===== src/rtl/instr_fetch_buf.sv =====
// Instruction prefetch stage: sequential word fetch into a DEPTH-entry {word, pc} FIFO feeding the core.
// Define IFB_BYPASS_EN to forward a returning word straight to the core when the FIFO is empty.
module instr_fetch_buf #(
   parameter int          DEPTH    = 4,
   parameter logic [31:0] RESET_PC = 32'h0000_0000
) (
   input  logic        clk,
   input  logic        rst,
   output logic        mem_req,
   output logic [31:0] mem_addr,
   input  logic [31:0] mem_rdata,
   input  logic        redirect,
   input  logic [31:0] redirect_pc,
   output logic [31:0] instr_o,
   output logic [31:0] instr_pc_o,
   output logic        instr_valid_o,
   input  logic        instr_ready_i
);

   localparam int PW = $clog2(DEPTH);
   localparam int CW = $clog2(DEPTH) + 1;
   localparam logic [CW-1:0] DEPTH_C = CW'(DEPTH);

   logic [31:0]   fpc_q, fpc_d;
   logic          inflight_q, inflight_d;
   logic [31:0]   ifpc_q, ifpc_d;
   logic [PW-1:0] wr_ptr_q, wr_ptr_d;
   logic [PW-1:0] rd_ptr_q, rd_ptr_d;
   logic [CW-1:0] count_q, count_d;
   logic [31:0]   word_q [DEPTH];
   logic [31:0]   pc_q [DEPTH];

   logic fifo_nonempty;
   logic issue;
   logic bypass_sel;
   logic handshake;
   logic push;
   logic pop_fifo;

   // Credit uses the registered count only, so a same-cycle pop never buys an extra request.
   assign fifo_nonempty = (count_q != '0);
   assign issue         = rst && !redirect && ((count_q + CW'(inflight_q)) < DEPTH_C);
   assign mem_req       = issue;
   assign mem_addr      = fpc_q;

`ifdef IFB_BYPASS_EN
   assign bypass_sel = !fifo_nonempty && inflight_q && !redirect;
`else
   assign bypass_sel = 1'b0;
`endif

   always_comb begin
      instr_valid_o = 1'b0;
      instr_o       = '0;
      instr_pc_o    = '0;
      if (fifo_nonempty) begin
         instr_valid_o = 1'b1;
         instr_o       = word_q[rd_ptr_q];
         instr_pc_o    = pc_q[rd_ptr_q];
      end else if (bypass_sel) begin
         instr_valid_o = 1'b1;
         instr_o       = mem_rdata;
         instr_pc_o    = ifpc_q;
      end
   end

   assign handshake = instr_valid_o && instr_ready_i;
   assign pop_fifo  = handshake && fifo_nonempty;
   assign push      = inflight_q && !redirect && !(bypass_sel && handshake);

   // A redirect wins over everything: flush the FIFO, drop the in-flight word, restart at the target.
   always_comb begin
      fpc_d      = fpc_q;
      inflight_d = inflight_q;
      ifpc_d     = ifpc_q;
      wr_ptr_d   = wr_ptr_q;
      rd_ptr_d   = rd_ptr_q;
      count_d    = count_q;
      if (redirect) begin
         fpc_d      = {redirect_pc[31:2], 2'b00};
         inflight_d = 1'b0;
         wr_ptr_d   = '0;
         rd_ptr_d   = '0;
         count_d    = '0;
      end else begin
         inflight_d = issue;
         if (issue) begin
            fpc_d  = fpc_q + 32'd4;
            ifpc_d = fpc_q;
         end
         if (push) begin
            wr_ptr_d = wr_ptr_q + 1'b1;
         end
         if (pop_fifo) begin
            rd_ptr_d = rd_ptr_q + 1'b1;
         end
         case ({push, pop_fifo})
            2'b10:   count_d = count_q + 1'b1;
            2'b01:   count_d = count_q - 1'b1;
            default: count_d = count_q;
         endcase
      end
   end

   always_ff @(posedge clk or negedge rst) begin
      if (!rst) begin
         fpc_q      <= RESET_PC;
         inflight_q <= 1'b0;
         ifpc_q     <= '0;
         wr_ptr_q   <= '0;
         rd_ptr_q   <= '0;
         count_q    <= '0;
      end else begin
         fpc_q      <= fpc_d;
         inflight_q <= inflight_d;
         ifpc_q     <= ifpc_d;
         wr_ptr_q   <= wr_ptr_d;
         rd_ptr_q   <= rd_ptr_d;
         count_q    <= count_d;
      end
   end

   // Storage needs no reset: the outputs are masked whenever the FIFO is empty.
   always_ff @(posedge clk) begin
      if (push) begin
         word_q[wr_ptr_q] <= mem_rdata;
         pc_q[wr_ptr_q]   <= ifpc_q;
      end
   end

   fifoNoOverflow: assert property (@(posedge clk) disable iff (!rst)
      !(push && !pop_fifo && (count_q == DEPTH_C)));

endmodule


===== config.mk =====
export PLATFORM = asap7
export DESIGN_NAME = instr_fetch_buf
export DESIGN_NICKNAME = d
export VERILOG_FILES = /design/src/rtl/instr_fetch_buf.sv
export SDC_FILE = /design/constraint.sdc
export NUM_CORES = 1
export LEC_CHECK = 0
export ABC_AREA = 1
export BUFFER_PORTS_ARGS = -buffer_cell BUFx4_ASAP7_75t_R
export CORE_MARGIN = 1
export CORE_UTILIZATION = 56
export CORNER = BC
export CTS_CLUSTER_DIAMETER = 8
export DETAILED_ROUTE_END_ITERATION = 12
export PLACE_DENSITY = 0.78
export SLEW_MARGIN = 15
export SYNTH_ARGS = -nofsm -noshare
export SYNTH_HDL_FRONTEND = slang
export SYNTH_SLANG_ARGS = --single-unit

===== constraint.sdc =====
# times in ps, capacitances in fF
create_clock -name clk -period 280 [get_ports clk]
set_clock_uncertainty 15 [all_clocks]
set_input_delay 28 -clock clk [delete_from_list [all_inputs] [get_ports clk]]
set_output_delay 28 -clock clk [all_outputs]
set_load 2 [all_outputs]

==> impl_metrics.json, run 1 <==
{
  "dp.final_hpwl_mm": 2.84,
  "drt_drc_violations_left": 0,
  "final.period_utilization_pct": 105,
  "post_synth_num_cell_types": 34,
  "synth.top_cells.by_area": "DFFHQNx1_ASAP7_75t_R 33%, AO21x1_ASAP7_75t_R 16%, DFFASRHQNx1_ASAP7_75t_R 12%",
  "global_route.overflow_total": 0,
  "average_vias_per_placed_instance": 7.27,
  "hold_start": "mem_rdata[11]",
  "core_um2": 383,
  "global_route.usage.m3_pct": 25.5,
  "grt_setup_unrepaired": "true",
  "path_cells": "AND3x2 > BUFx10 > AOI21x1 > BUFx4f",
  "power_density_nw_per_um2": 29600,
  "synth_async_sr_flop_share_pct": 21.5,
  "reg2reg_from": "inflight_q$_DFF_PN0_",
  "clock-root-buffer": "BUFx4_ASAP7_75t_R",
  "dpl-instance-area_um2": 236,
  "timing.reg2reg.setup_slack_ps": 14,
  "antennaDiodeCount": 0,
  "area_growth_syn_to_layout_pct": 25.3,
  "first_global_vias": 15500,
  "synth_area_um2": 219,
  "worst_hold_slack_ps": 3.66,
  "number_of_primary_i_o_pins": 166,
  "portBuffers": 159,
  "cts_tree": "built",
  "ys_warn_count": 1,
  "violations": "negative setup slack",
  "setup_tns_ps": -149,
  "htree_num_levels": 2,
  "design.die.area_um2": 474,
  "worst_ir_drop_vdd_v": 0.00768,
  "drtPass1Iterations": 4,
  "setup.worst_path.end_class": "primary output",
  "postSynthAreaPerCell_um2": 0.134,
  "clk_pin_slew_worst_paths_ps": 13,
  "worst-endpoint-required_ps": 237,
  "maxSlewHeadroom_pct": 23.5,
  "worstHoldEndpoint": "word_q[3][11]$_DFFE_PP_",
  "p_leak_nw": 162,
  "min_path_type": "in2reg",
  "critPathSlowestCell": "DFFASRHQNx1_ASAP7_75t_R",
  "crit_fanout": 43,
  "drv_slew": 0,
  "maximum_number_of_pins_on_one_net_before_global_route_repair": 69,
  "wire_per_inst_um": 2.19,
  "globalRouteTotalUtil_pct": 12.4,
  "place_congestion": 0.547,
  "timing.critical_path.max_delay_family": "flip-flops",
  "std_cell_rows": 72,
  "timing_hold_violations_final": 0,
  "initial_utilization_pct": 57.1,
  "timing.max_cap.violations": 0,
  "worstRegToRegCells": 5,
  "crit_path_max_incr_delay_ps": 49,
  "dieWidth_um": 21.8,
  "num-nets-final": 2181,
  "global_route.usage.m2_pct": 29.2,
  "crit_type": "reg2out",
  "routed_wl_mm": 5.00,
  "finish.instance_area_um2": 274,
  "post-route-worst-setup-slack_ps": -12.7,
  "num_vias": 16600,
  "busiest_layer": "M2",
  "drt_iter0_markers": 270,
  "cts_buffers": 38,
  "data_arrival_time_of_the_critical_path_ps": 250,
  "postSynthRegisterBits": 316,
  "clk-insertion-delay-late_ps": 70,
  "critical_path.startpoint_type": "register",
  "finalSetupViolCount": 31,
  "overall_die_height_um": 21.8,
  "yosysMostFrequentCell": "AO21x1_ASAP7_75t_R",
  "clock_tree.buffer_depth": 3,
  "max_freq_ghz": 3.42,
  "clock_sinks": 316,
  "timing.rr.end": "pc_q[2][11]$_DFFE_PP_",
  "worstHoldPathCells": 5,
  "synth_largest_type_area_fraction_pct": 33.1,
  "ys_seq_area_share_pct": 44.9,
  "first_pass_grt_wire_length_mm": 7.83,
  "run_status": "complete, but fails checks",
  "synthesis.instances": 1634,
  "final_layout_size_suffix_gt1_share_pct": 36.4,
  "period_needed_ps": 293,
  "worst_slew_pin_slew_ps": 245,
  "synth_top_cell_by_area": "DFFHQNx1_ASAP7_75t_R",
  "crit_buf_inv": 2,
  "postSynth.topFlopCell": "DFFHQNx1_ASAP7_75t_R",
  "ant_nets": 0,
  "synth_commonest_cells": "402 x AO21x1_ASAP7_75t_R, 248 x DFFHQNx1_ASAP7_75t_R, 176 x NAND2x1_ASAP7_75t_R, 138 x OA21x2_ASAP7_75t_R, 133 x BUFx2_ASAP7_75t_R",
  "gr-usage-m4_pct": 3.30
}
worst min-delay path, stage by stage:
cell and delay (ps):
BUFx2_ASAP7_75t_R 10, BUFx2_ASAP7_75t_R 12, BUFx4_ASAP7_75t_R 17, BUFx2_ASAP7_75t_R 16, OA21x2_ASAP7_75t_R 17
cells in the final DEF (no fill, tap or decap), drive strengths merged, types with 2 or more instances in the layout:
cell type / n
NOR3: 6
OAI21: 90
DFFHQN: 248
INV: 82
AND2: 29
TIELO: 4
BUF: 579
OR4: 4
OAI22: 2
NOR2: 119
DFFASRHQN: 68
AO21: 402
TIEHI: 68
NAND2: 178
XOR2: 12
AOI22: 19
AND3: 8
OR2: 2
OA21: 138
AOI21: 72
NAND3: 7
AND4: 2
worst max-delay path by stage:
stage / depth (start not counted) / startpoint / end / slack [ps]
after global placement: 4 / inflight_q$_DFF_PN0_ / pc_q[2][11]$_DFFE_PP_ / 31
after global routing: 4 / count_q[0]$_DFFE_PN0P_ / instr_o[27] / -15
after detailed placement: 4 / inflight_q$_DFF_PN0_ / pc_q[2][11]$_DFFE_PP_ / 29
after CTS: 4 / count_q[2]$_DFFE_PN0P_ / instr_o[31] / -6
after floorplan: 9 / count_q[2]$_DFFE_PN0P_ / count_q[2]$_DFFE_PN0P_ / 35
final: 4 / count_q[0]$_DFFE_PN0P_ / instr_o[27] / -13
per-layer routing:
metal | up-vias | routed length (µm)
M4 | 135 | 571
M7 | - | 0
M6 | 0 | 0
M1 | 6366 | -
M3 | 1051 | 2510
M2 | 9070 | 1820
M5 | 0 | 101
sequential cells by signal, indices dropped and copies added, names as in the netlist:
| register | flops |
|---|---|
| word_q | 128 |
| pc_q | 120 |
| count_q | 3 |
| rd_ptr_q | 2 |
| ifpc_q | 30 |
| inflight_q | 1 |
| mem_addr | 30 |
| wr_ptr_q | 2 |
where the power goes:
part           internal (W)  switching [W]
clock              0.000882       0.000617
combinational       0.00196        0.00160
sequential          0.00260       0.000464
total               0.00544        0.00268
layout make-up:
type	instances	area, µm²
inverters	81	3.73
clock inverters	1	0.0437
repair buffers	510	48.3
flip-flops and latches	316	98.1
well taps	144	4.20
fillers	1763	109
multi-input cells	1093	106
clock buffers	69	10.1
tie cells	72	3.15
per-stage QoR:
step           setup slack (ps)  util (%)  power (W)  instances
2_1_floorplan              34.8         -    0.00545       1704
3_3_place_gp               30.9      61.7    0.00620       1905
3_5_place_dp               29.2      61.7    0.00624       1905
4_1_cts                   -5.99      70.3    0.00793       2262
5_1_grt                   -14.9      71.5    0.00836       2286
6_report                  -12.7      71.5    0.00812       2286
cells by family (layout without fill, tap and decap cells):
family | after synthesis | in the layout | share of synthesized area (%)
AOI/OAI and AO/OA | 724 | 724 | 32.6
and+or+nand+nor | 356 | 356 | 14.9
DFF | 316 | 316 | 44.9
buffers and inverters | 223 | 661 | 6.57
xor gates and xnor gates | 12 | 12 | 0.880
other | 2 | 72 | 0.0400
adders and majority gates | 1 | 1 | 0.0933
what timing repair did:
item / in CTS / in global routing
cloned: 7 / 11
pin swaps: 3 / 88
hold buffers: 275 / 0
setup buffers: 5 / 13
endpoints found under the setup margin: 64 / 64
gates resized for setup: 31 / 97
endpoints found under the hold margin: 239 / 0
Note: power is estimated with default switching activity, not from simulation.
==> run 2: changes to the inputs <==
--- a/config.mk
+++ b/config.mk
@@ -6,7 +6,7 @@
 export NUM_CORES = 1
 export LEC_CHECK = 0
 export ABC_AREA = 1
-export BUFFER_PORTS_ARGS = -buffer_cell BUFx4_ASAP7_75t_R
+export BUFFER_PORTS_ARGS = -buffer_cell BUFx2_ASAP7_75t_R
 export CORE_MARGIN = 1
 export CORE_UTILIZATION = 56
 export CORNER = BC
==> run 2 against run 1 <==
Routed wire length rose by 1.2%. Critical endpoint is now instr_pc_o[24]. Largest cell class unchanged. Utilization down 1.1 points. Maximum frequency down 4.2%. Non-clock buffer count up 21. The flow still finishes with violations (negative setup slack).
==> impl_metrics.json, run 2 (same netlist as run 1, synthesis figures left out) <==
{
  "run_status": "complete, but fails checks",
  "violations": "negative setup slack",
  "dp.final_hpwl_mm": 2.78,
  "path_cells": "BUFx10 > AO21x1 > AO21x1 > AOI21x1 > BUFx2",
  "clock-root-buffer": "BUFx4_ASAP7_75t_R",
  "max_freq_ghz": 3.27,
  "average_vias_per_placed_instance": 7.25,
  "routed_wl_mm": 5.06,
  "area_growth_syn_to_layout_pct": 23.4,
  "min_path_type": "in2reg",
  "dieWidth_um": 21.8,
  "num_vias": 16700,
  "clk_pin_slew_worst_paths_ps": 12,
  "hold_start": "redirect_pc[11]",
  "globalRouteTotalUtil_pct": 12.5,
  "top_register": "word_q",
  "timing.max_cap.violations": 0,
  "clk-insertion-delay-late_ps": 71,
  "antennaDiodeCount": 0,
  "m2_layer_wirelength_in_the_final_routing_mm": 1.81,
  "maxSlewHeadroom_pct": 62.2,
  "design.die.area_um2": 474,
  "timing_hold_violations_final": 0,
  "first_pass_grt_wire_length_mm": 7.86,
  "period_needed_ps": 305,
  "setup_tns_ps": -570,
  "largest_register_ffs": 128,
  "most-common-layout-cells": "433 x BUFx2_ASAP7_75t_R, 402 x AO21x1_ASAP7_75t_R, 248 x DFFHQNx1_ASAP7_75t_R, 174 x NAND2x1_ASAP7_75t_R, 138 x OA21x2_ASAP7_75t_R",
  "timing.rr.end": "mem_addr[21]$_DFFE_PN0P_",
  "worstRegToRegCells": 8,
  "num-nets-final": 2204,
  "crit_path_max_incr_delay_ps": 51,
  "crit_fanout": 44,
  "final_common_cell": "BUFx2_ASAP7_75t_R",
  "worst_slew_pin_slew_ps": 121,
  "final_core_utilization_pct": 70.4,
  "p_leak_nw": 156,
  "maximum_number_of_pins_on_one_net_before_global_route_repair": 69,
  "first_global_vias": 15500,
  "std_cell_rows": 72,
  "wl_m4_um": 587,
  "crit_buf_inv": 2,
  "drt_drc_violations_left": 0,
  "worst-endpoint-required_ps": 237,
  "critPathLaunch": "rd_ptr_q[1]$_DFFE_PN0P_",
  "m3WireLength_mm": 2.55,
  "number_of_primary_i_o_pins": 166,
  "overall_die_height_um": 21.8,
  "crit_top_cell": "AO21x1_ASAP7_75t_R",
  "crit_type": "reg2out",
  "final.period_utilization_pct": 109,
  "timing.critical_path.max_delay_family": "compound AO/OA/AOI/OAI gates",
  "initial_utilization_pct": 57.1,
  "power_density_nw_per_um2": 29100,
  "ant_nets": 0,
  "post-route-worst-setup-slack_ps": -25.5,
  "drv_slew": 0,
  "worst_ir_drop_vdd_v": 0.00805,
  "grt_setup_unrepaired": "true",
  "final_layout_size_suffix_gt1_share_pct": 37.0,
  "timing.reg2reg.setup_slack_ps": 20,
  "setup.worst_path.end_class": "primary output",
  "drt_iter0_markers": 371,
  "wire_per_inst_um": 2.19,
  "reg2reg_from": "mem_addr[2]$_DFFE_PN0P_",
  "htree_num_levels": 2,
  "global_route.overflow_total": 0,
  "clock_sinks": 316,
  "critPathSlowestCell": "DFFASRHQNx1_ASAP7_75t_R",
  "worstHoldPathCells": 7,
  "critical_path.startpoint_type": "register",
  "data_arrival_time_of_the_critical_path_ps": 263,
  "clock_tree.buffer_depth": 3,
  "core_um2": 383,
  "place_congestion": 0.548,
  "drtPass1Iterations": 6,
  "worstHoldEndpoint": "mem_addr[11]$_DFFE_PN0P_",
  "portBuffers": 159,
  "finalSetupViolCount": 36,
  "largest_registers_in_the_final_layout": "word_q x128, pc_q x120",
  "post-layout-total-power_w": 0.00784,
  "cts_tree": "built",
  "cts_buffers": 37
}
## run 2: changes by cell type in the layout (fill, tap and decap cells not counted), moves of 5 or more
cell / before / now
BUFx8_ASAP7_75t_R: 40 / 35
BUFx4_ASAP7_75t_R: 104 / 8
BUFx2_ASAP7_75t_R: 285 / 433
BUFx6f_ASAP7_75t_R: 25 / 12
BUFx4f_ASAP7_75t_R: 76 / 8
BUFx3_ASAP7_75t_R: 28 / 78
## run 2: layout make-up
cell class | count | area (µm²)
tie cells | 72 | 3.15
multi-input cells | 1093 | 106
clock inverters | 1 | 0.0729
repair inverters | 3 | 0.262
inverters | 81 | 3.78
flip-flops and latches | 316 | 98.1
fillers | 1767 | 113
well taps | 144 | 4.20
repair buffers | 531 | 44.8
clock buffers | 64 | 9.04
## run 2: metrics by stage
step	cell area (µm²)	worst slack, ps	hold slack [ps]	instances
after floorplan	222	34.8	-3.90	1704
after global placement	231	45.0	26.5	1899
after detailed placement	231	42.4	26.4	1899
after CTS	266	-0.412	0.201	2289
after global routing	270	-26.7	0.446	2305
final	270	-25.5	4.28	2305
## run 2: tightest hold or removal path, delay by kind of cell
kind	cells	cell delay (ps)
buffers and inverters	5	62
AOI/OAI and AO/OA	2	12
## run 2: worst max path at each step
| stage | end | cells past startpoint | slack, ps |
|---|---|---|---|
| 4_1_cts | instr_o[23] | 4 | -0.4 |
| 6_report | instr_pc_o[24] | 5 | -25 |
| 2_1_floorplan | count_q[2]$_DFFE_PN0P_ | 9 | 35 |
| 3_3_place_gp | mem_addr[30]$_DFFE_PN0P_ | 7 | 45 |
| 5_1_grt | instr_o[12] | 5 | -27 |
| 3_5_place_dp | mem_addr[26]$_DFFE_PN0P_ | 7 | 42 |
## run 2: repair_timing
item	CTS	global route
resized for setup	37	59
hold buffers	306	2
setup buffers	10	5
gates cloned	9	7
pin swaps	7	26
setup endpoints to repair	63	63
endpoints found under the hold margin	238	2
## run 2: metal layers
layer  global-route usage (%)  share of wire [%]
M2                       28.6                 36
M3                       26.3                 50
M4                       3.54                 12
M5                       2.23                2.2
M6                          0                  0
M7                          0                  0
## run 2: where the power goes
part	total [W]	switching [W]	internal [W]
clock	0.00139	0.000600	0.000787
combinational	0.00339	0.00157	0.00182
sequential	0.00306	0.000466	0.00260
==> run 3: changes to the inputs <==
--- a/config.mk
+++ b/config.mk
@@ -10,6 +10,7 @@
 export CORE_MARGIN = 1
 export CORE_UTILIZATION = 56
 export CORNER = BC
+export CTS_BUF_LIST = BUFx16f_ASAP7_75t_R
 export CTS_CLUSTER_DIAMETER = 8
 export DETAILED_ROUTE_END_ITERATION = 12
 export PLACE_DENSITY = 0.78
==> run 3 against run 2 <==
Largest power group unchanged. Largest cell class unchanged. Register-to-register slack barely moved. Highest routed layer unchanged. Sequential power about the same. Die area stayed put. Critical endpoint is now instr_o[22]. The run now ends clean.
==> impl_metrics.json, run 3 (same netlist as run 1, synthesis figures left out) <==
{
  "run_status": "complete, no violations",
  "timing.max_cap.violations": 0,
  "overall_die_height_um": 21.8,
  "crit_fanout": 23,
  "num-nets-final": 2106,
  "dp.final_hpwl_mm": 2.78,
  "maxSlewHeadroom_pct": 62.8,
  "clk-insertion-delay-late_ps": 60,
  "design.die.area_um2": 474,
  "maximum_number_of_pins_on_one_net_before_global_route_repair": 69,
  "cts_tree": "built",
  "clock_tree.buffer_depth": 3,
  "number_of_primary_i_o_pins": 166,
  "largest_registers_in_the_final_layout": "word_q x128, pc_q x120",
  "drv_slew": 0,
  "clk_pin_slew_worst_paths_ps": 18,
  "period_needed_ps": 277,
  "drtPass1Iterations": 4,
  "dieWidth_um": 21.8,
  "grt_setup_unrepaired": "true",
  "htree_num_levels": 1,
  "max_freq_ghz": 3.61,
  "portBuffers": 159,
  "worst_slew_pin_slew_ps": 119,
  "crit_type": "reg2out",
  "dpl-instance-area_um2": 231,
  "final.period_utilization_pct": 98.9,
  "fillerInstances": 1818,
  "first_global_vias": 14900,
  "initial_utilization_pct": 57.1,
  "cts_buffers": 21,
  "global_route.overflow_total": 0,
  "drt_iter0_markers": 299,
  "num_vias": 16000,
  "core_um2": 383,
  "min_path_type": "in2reg",
  "final_core_utilization_pct": 68.4,
  "most-common-layout-cells": "402 x AO21x1_ASAP7_75t_R, 387 x BUFx2_ASAP7_75t_R, 248 x DFFHQNx1_ASAP7_75t_R, 175 x NAND2x1_ASAP7_75t_R, 138 x OA21x2_ASAP7_75t_R",
  "critical_path.startpoint_type": "register",
  "clock-root-buffer": "BUFx16f_ASAP7_75t_R",
  "drt_drc_violations_left": 0,
  "data_arrival_time_of_the_critical_path_ps": 234,
  "ant_nets": 0,
  "switching_share_of_total_power_pct": 34.9,
  "post-layout-total-power_w": 0.00778,
  "area.sequential_um2": 98.1,
  "largest_register_ffs": 128,
  "std_cell_rows": 72,
  "top_register": "word_q",
  "wire_per_inst_um": 2.14,
  "worst_hold_slack_ps": 3.99,
  "clock_sinks": 316,
  "sequentialPowerShare_pct": 39.4,
  "p_leak_nw": 150,
  "worst-endpoint-required_ps": 237,
  "routed_wl_mm": 4.70,
  "final_layout_size_suffix_gt1_share_pct": 33.6,
  "worst_ir_drop_vdd_v": 0.00978,
  "power.share.clock_pct": 19.4,
  "globalRouteTotalUtil_pct": 11.6,
  "multiInputGateArea_um2": 106,
  "finish.instance_area_um2": 262,
  "final_common_cell": "AO21x1_ASAP7_75t_R",
  "cellInternalPower_w": 0.00506,
  "antennaDiodeCount": 0,
  "place_congestion": 0.548,
  "timing_hold_violations_final": 0,
  "combinational_power_share_pct": 41.3,
  "power_density_nw_per_um2": 29700,
  "first_pass_grt_wire_length_mm": 7.42,
  "average_vias_per_placed_instance": 7.27,
  "setup.worst_path.end_class": "primary output",
  "finalSetupViolCount": 0,
  "total_switching_power_w": 0.00272,
  "area_growth_syn_to_layout_pct": 19.8
}
-- run 3: cell count changes in the layout (fill, tap and decap cells not counted), moves of 3 or more --
cell,change
BUFx12_ASAP7_75t_R,-4
BUFx12f_ASAP7_75t_R,-5
BUFx16f_ASAP7_75t_R,+20
BUFx2_ASAP7_75t_R,-46
BUFx3_ASAP7_75t_R,-36
BUFx4_ASAP7_75t_R,-8
BUFx4f_ASAP7_75t_R,-8
BUFx8_ASAP7_75t_R,-33
INVx2_ASAP7_75t_R,+4
INVx4_ASAP7_75t_R,-3
-- run 3: routing by layer --
layer / GRT usage (%) / vias up / routed length (µm)
M7: 0 / - / 0
M6: 0 / 0 / 0
M5: 1.65 / 0 / 96
M4: 2.93 / 103 / 523
M3: 24.3 / 979 / 2360
M2: 27.5 / 8680 / 1720
M1: - / 6201 / -
-- run 3: path summary, 6_finish.rpt --
| check | startpoint | endpoint | slack [ps] | cells past startpoint |
|---|---|---|---|---|
| setup / recovery | rd_ptr_q[0]$_DFFE_PN0P_ | instr_o[22] | 3 | 7 |
| hold / removal | instr_ready_i | count_q[2]$_DFFE_PN0P_ | 4 | 5 |
| setup reg to reg | count_q[0]$_DFFE_PN0P_ | mem_addr[22]$_DFFE_PN0P_ | 21 | 9 |
| hold reg to reg | pc_q[1][11]$_DFFE_PP_ | pc_q[1][11]$_DFFE_PP_ | 28 | 2 |
| max in group asynchronous | rst | ifpc_q[6]$_DFFE_PN0P_ | 190 | 6 |
| min in group asynchronous | rst | mem_addr[3]$_DFFE_PN0P_ | 5 | 5 |
-- run 3: final cells by class --
class	count	area share [%]
well taps	144	1.60
flip-flops and latches	316	37.4
repair inverters	1	0.0223
multi-input cells	1093	40.6
inverters	81	1.43
tie cells	72	1.20
repair buffers	451	14.0
clock inverters	16	1.05
clock buffers	22	2.69
-- run 3: through the flow --
step | worst slack [ps] | setup TNS, ps | std cells
after floorplan | 34.8 | 0 | 1704
after global placement | 45.0 | 0 | 1899
after detailed placement | 42.4 | 0 | 1899
after CTS | 0.502 | 0 | 2187
after global routing | -2.08 | -11.4 | 2196
final | 3.15 | 0 | 2196
-- run 3: timing repair --
item                       in CTS  in global routing
hold endpoints to repair      233                  0
resized for setup               5                 35
pin swaps                       0                 36
setup endpoints to repair      54                 63
hold buffers                  245                  0
cloned                          2                  3
setup buffers                   3                  6
-- run 3: critical path, cell delays in order, from the launching register on --
cell                     delay (ps)
DFFASRHQNx1_ASAP7_75t_R          49
BUFx3_ASAP7_75t_R                20
INVx6_ASAP7_75t_R                12
BUFx12f_ASAP7_75t_R              19
AO21x1_ASAP7_75t_R               19
AO21x1_ASAP7_75t_R               18
AOI21x1_ASAP7_75t_R               9
BUFx2_ASAP7_75t_R                18
-- run 3: power by group through the flow --
stage                     Clock, W  Sequential [W]  Combinational [W]
final                      0.00151         0.00306            0.00321
after global routing       0.00156         0.00309            0.00336
after detailed placement         0         0.00311            0.00293
after global placement           0         0.00310            0.00291
after CTS                  0.00151         0.00306            0.00311
after floorplan                  0         0.00297            0.00248
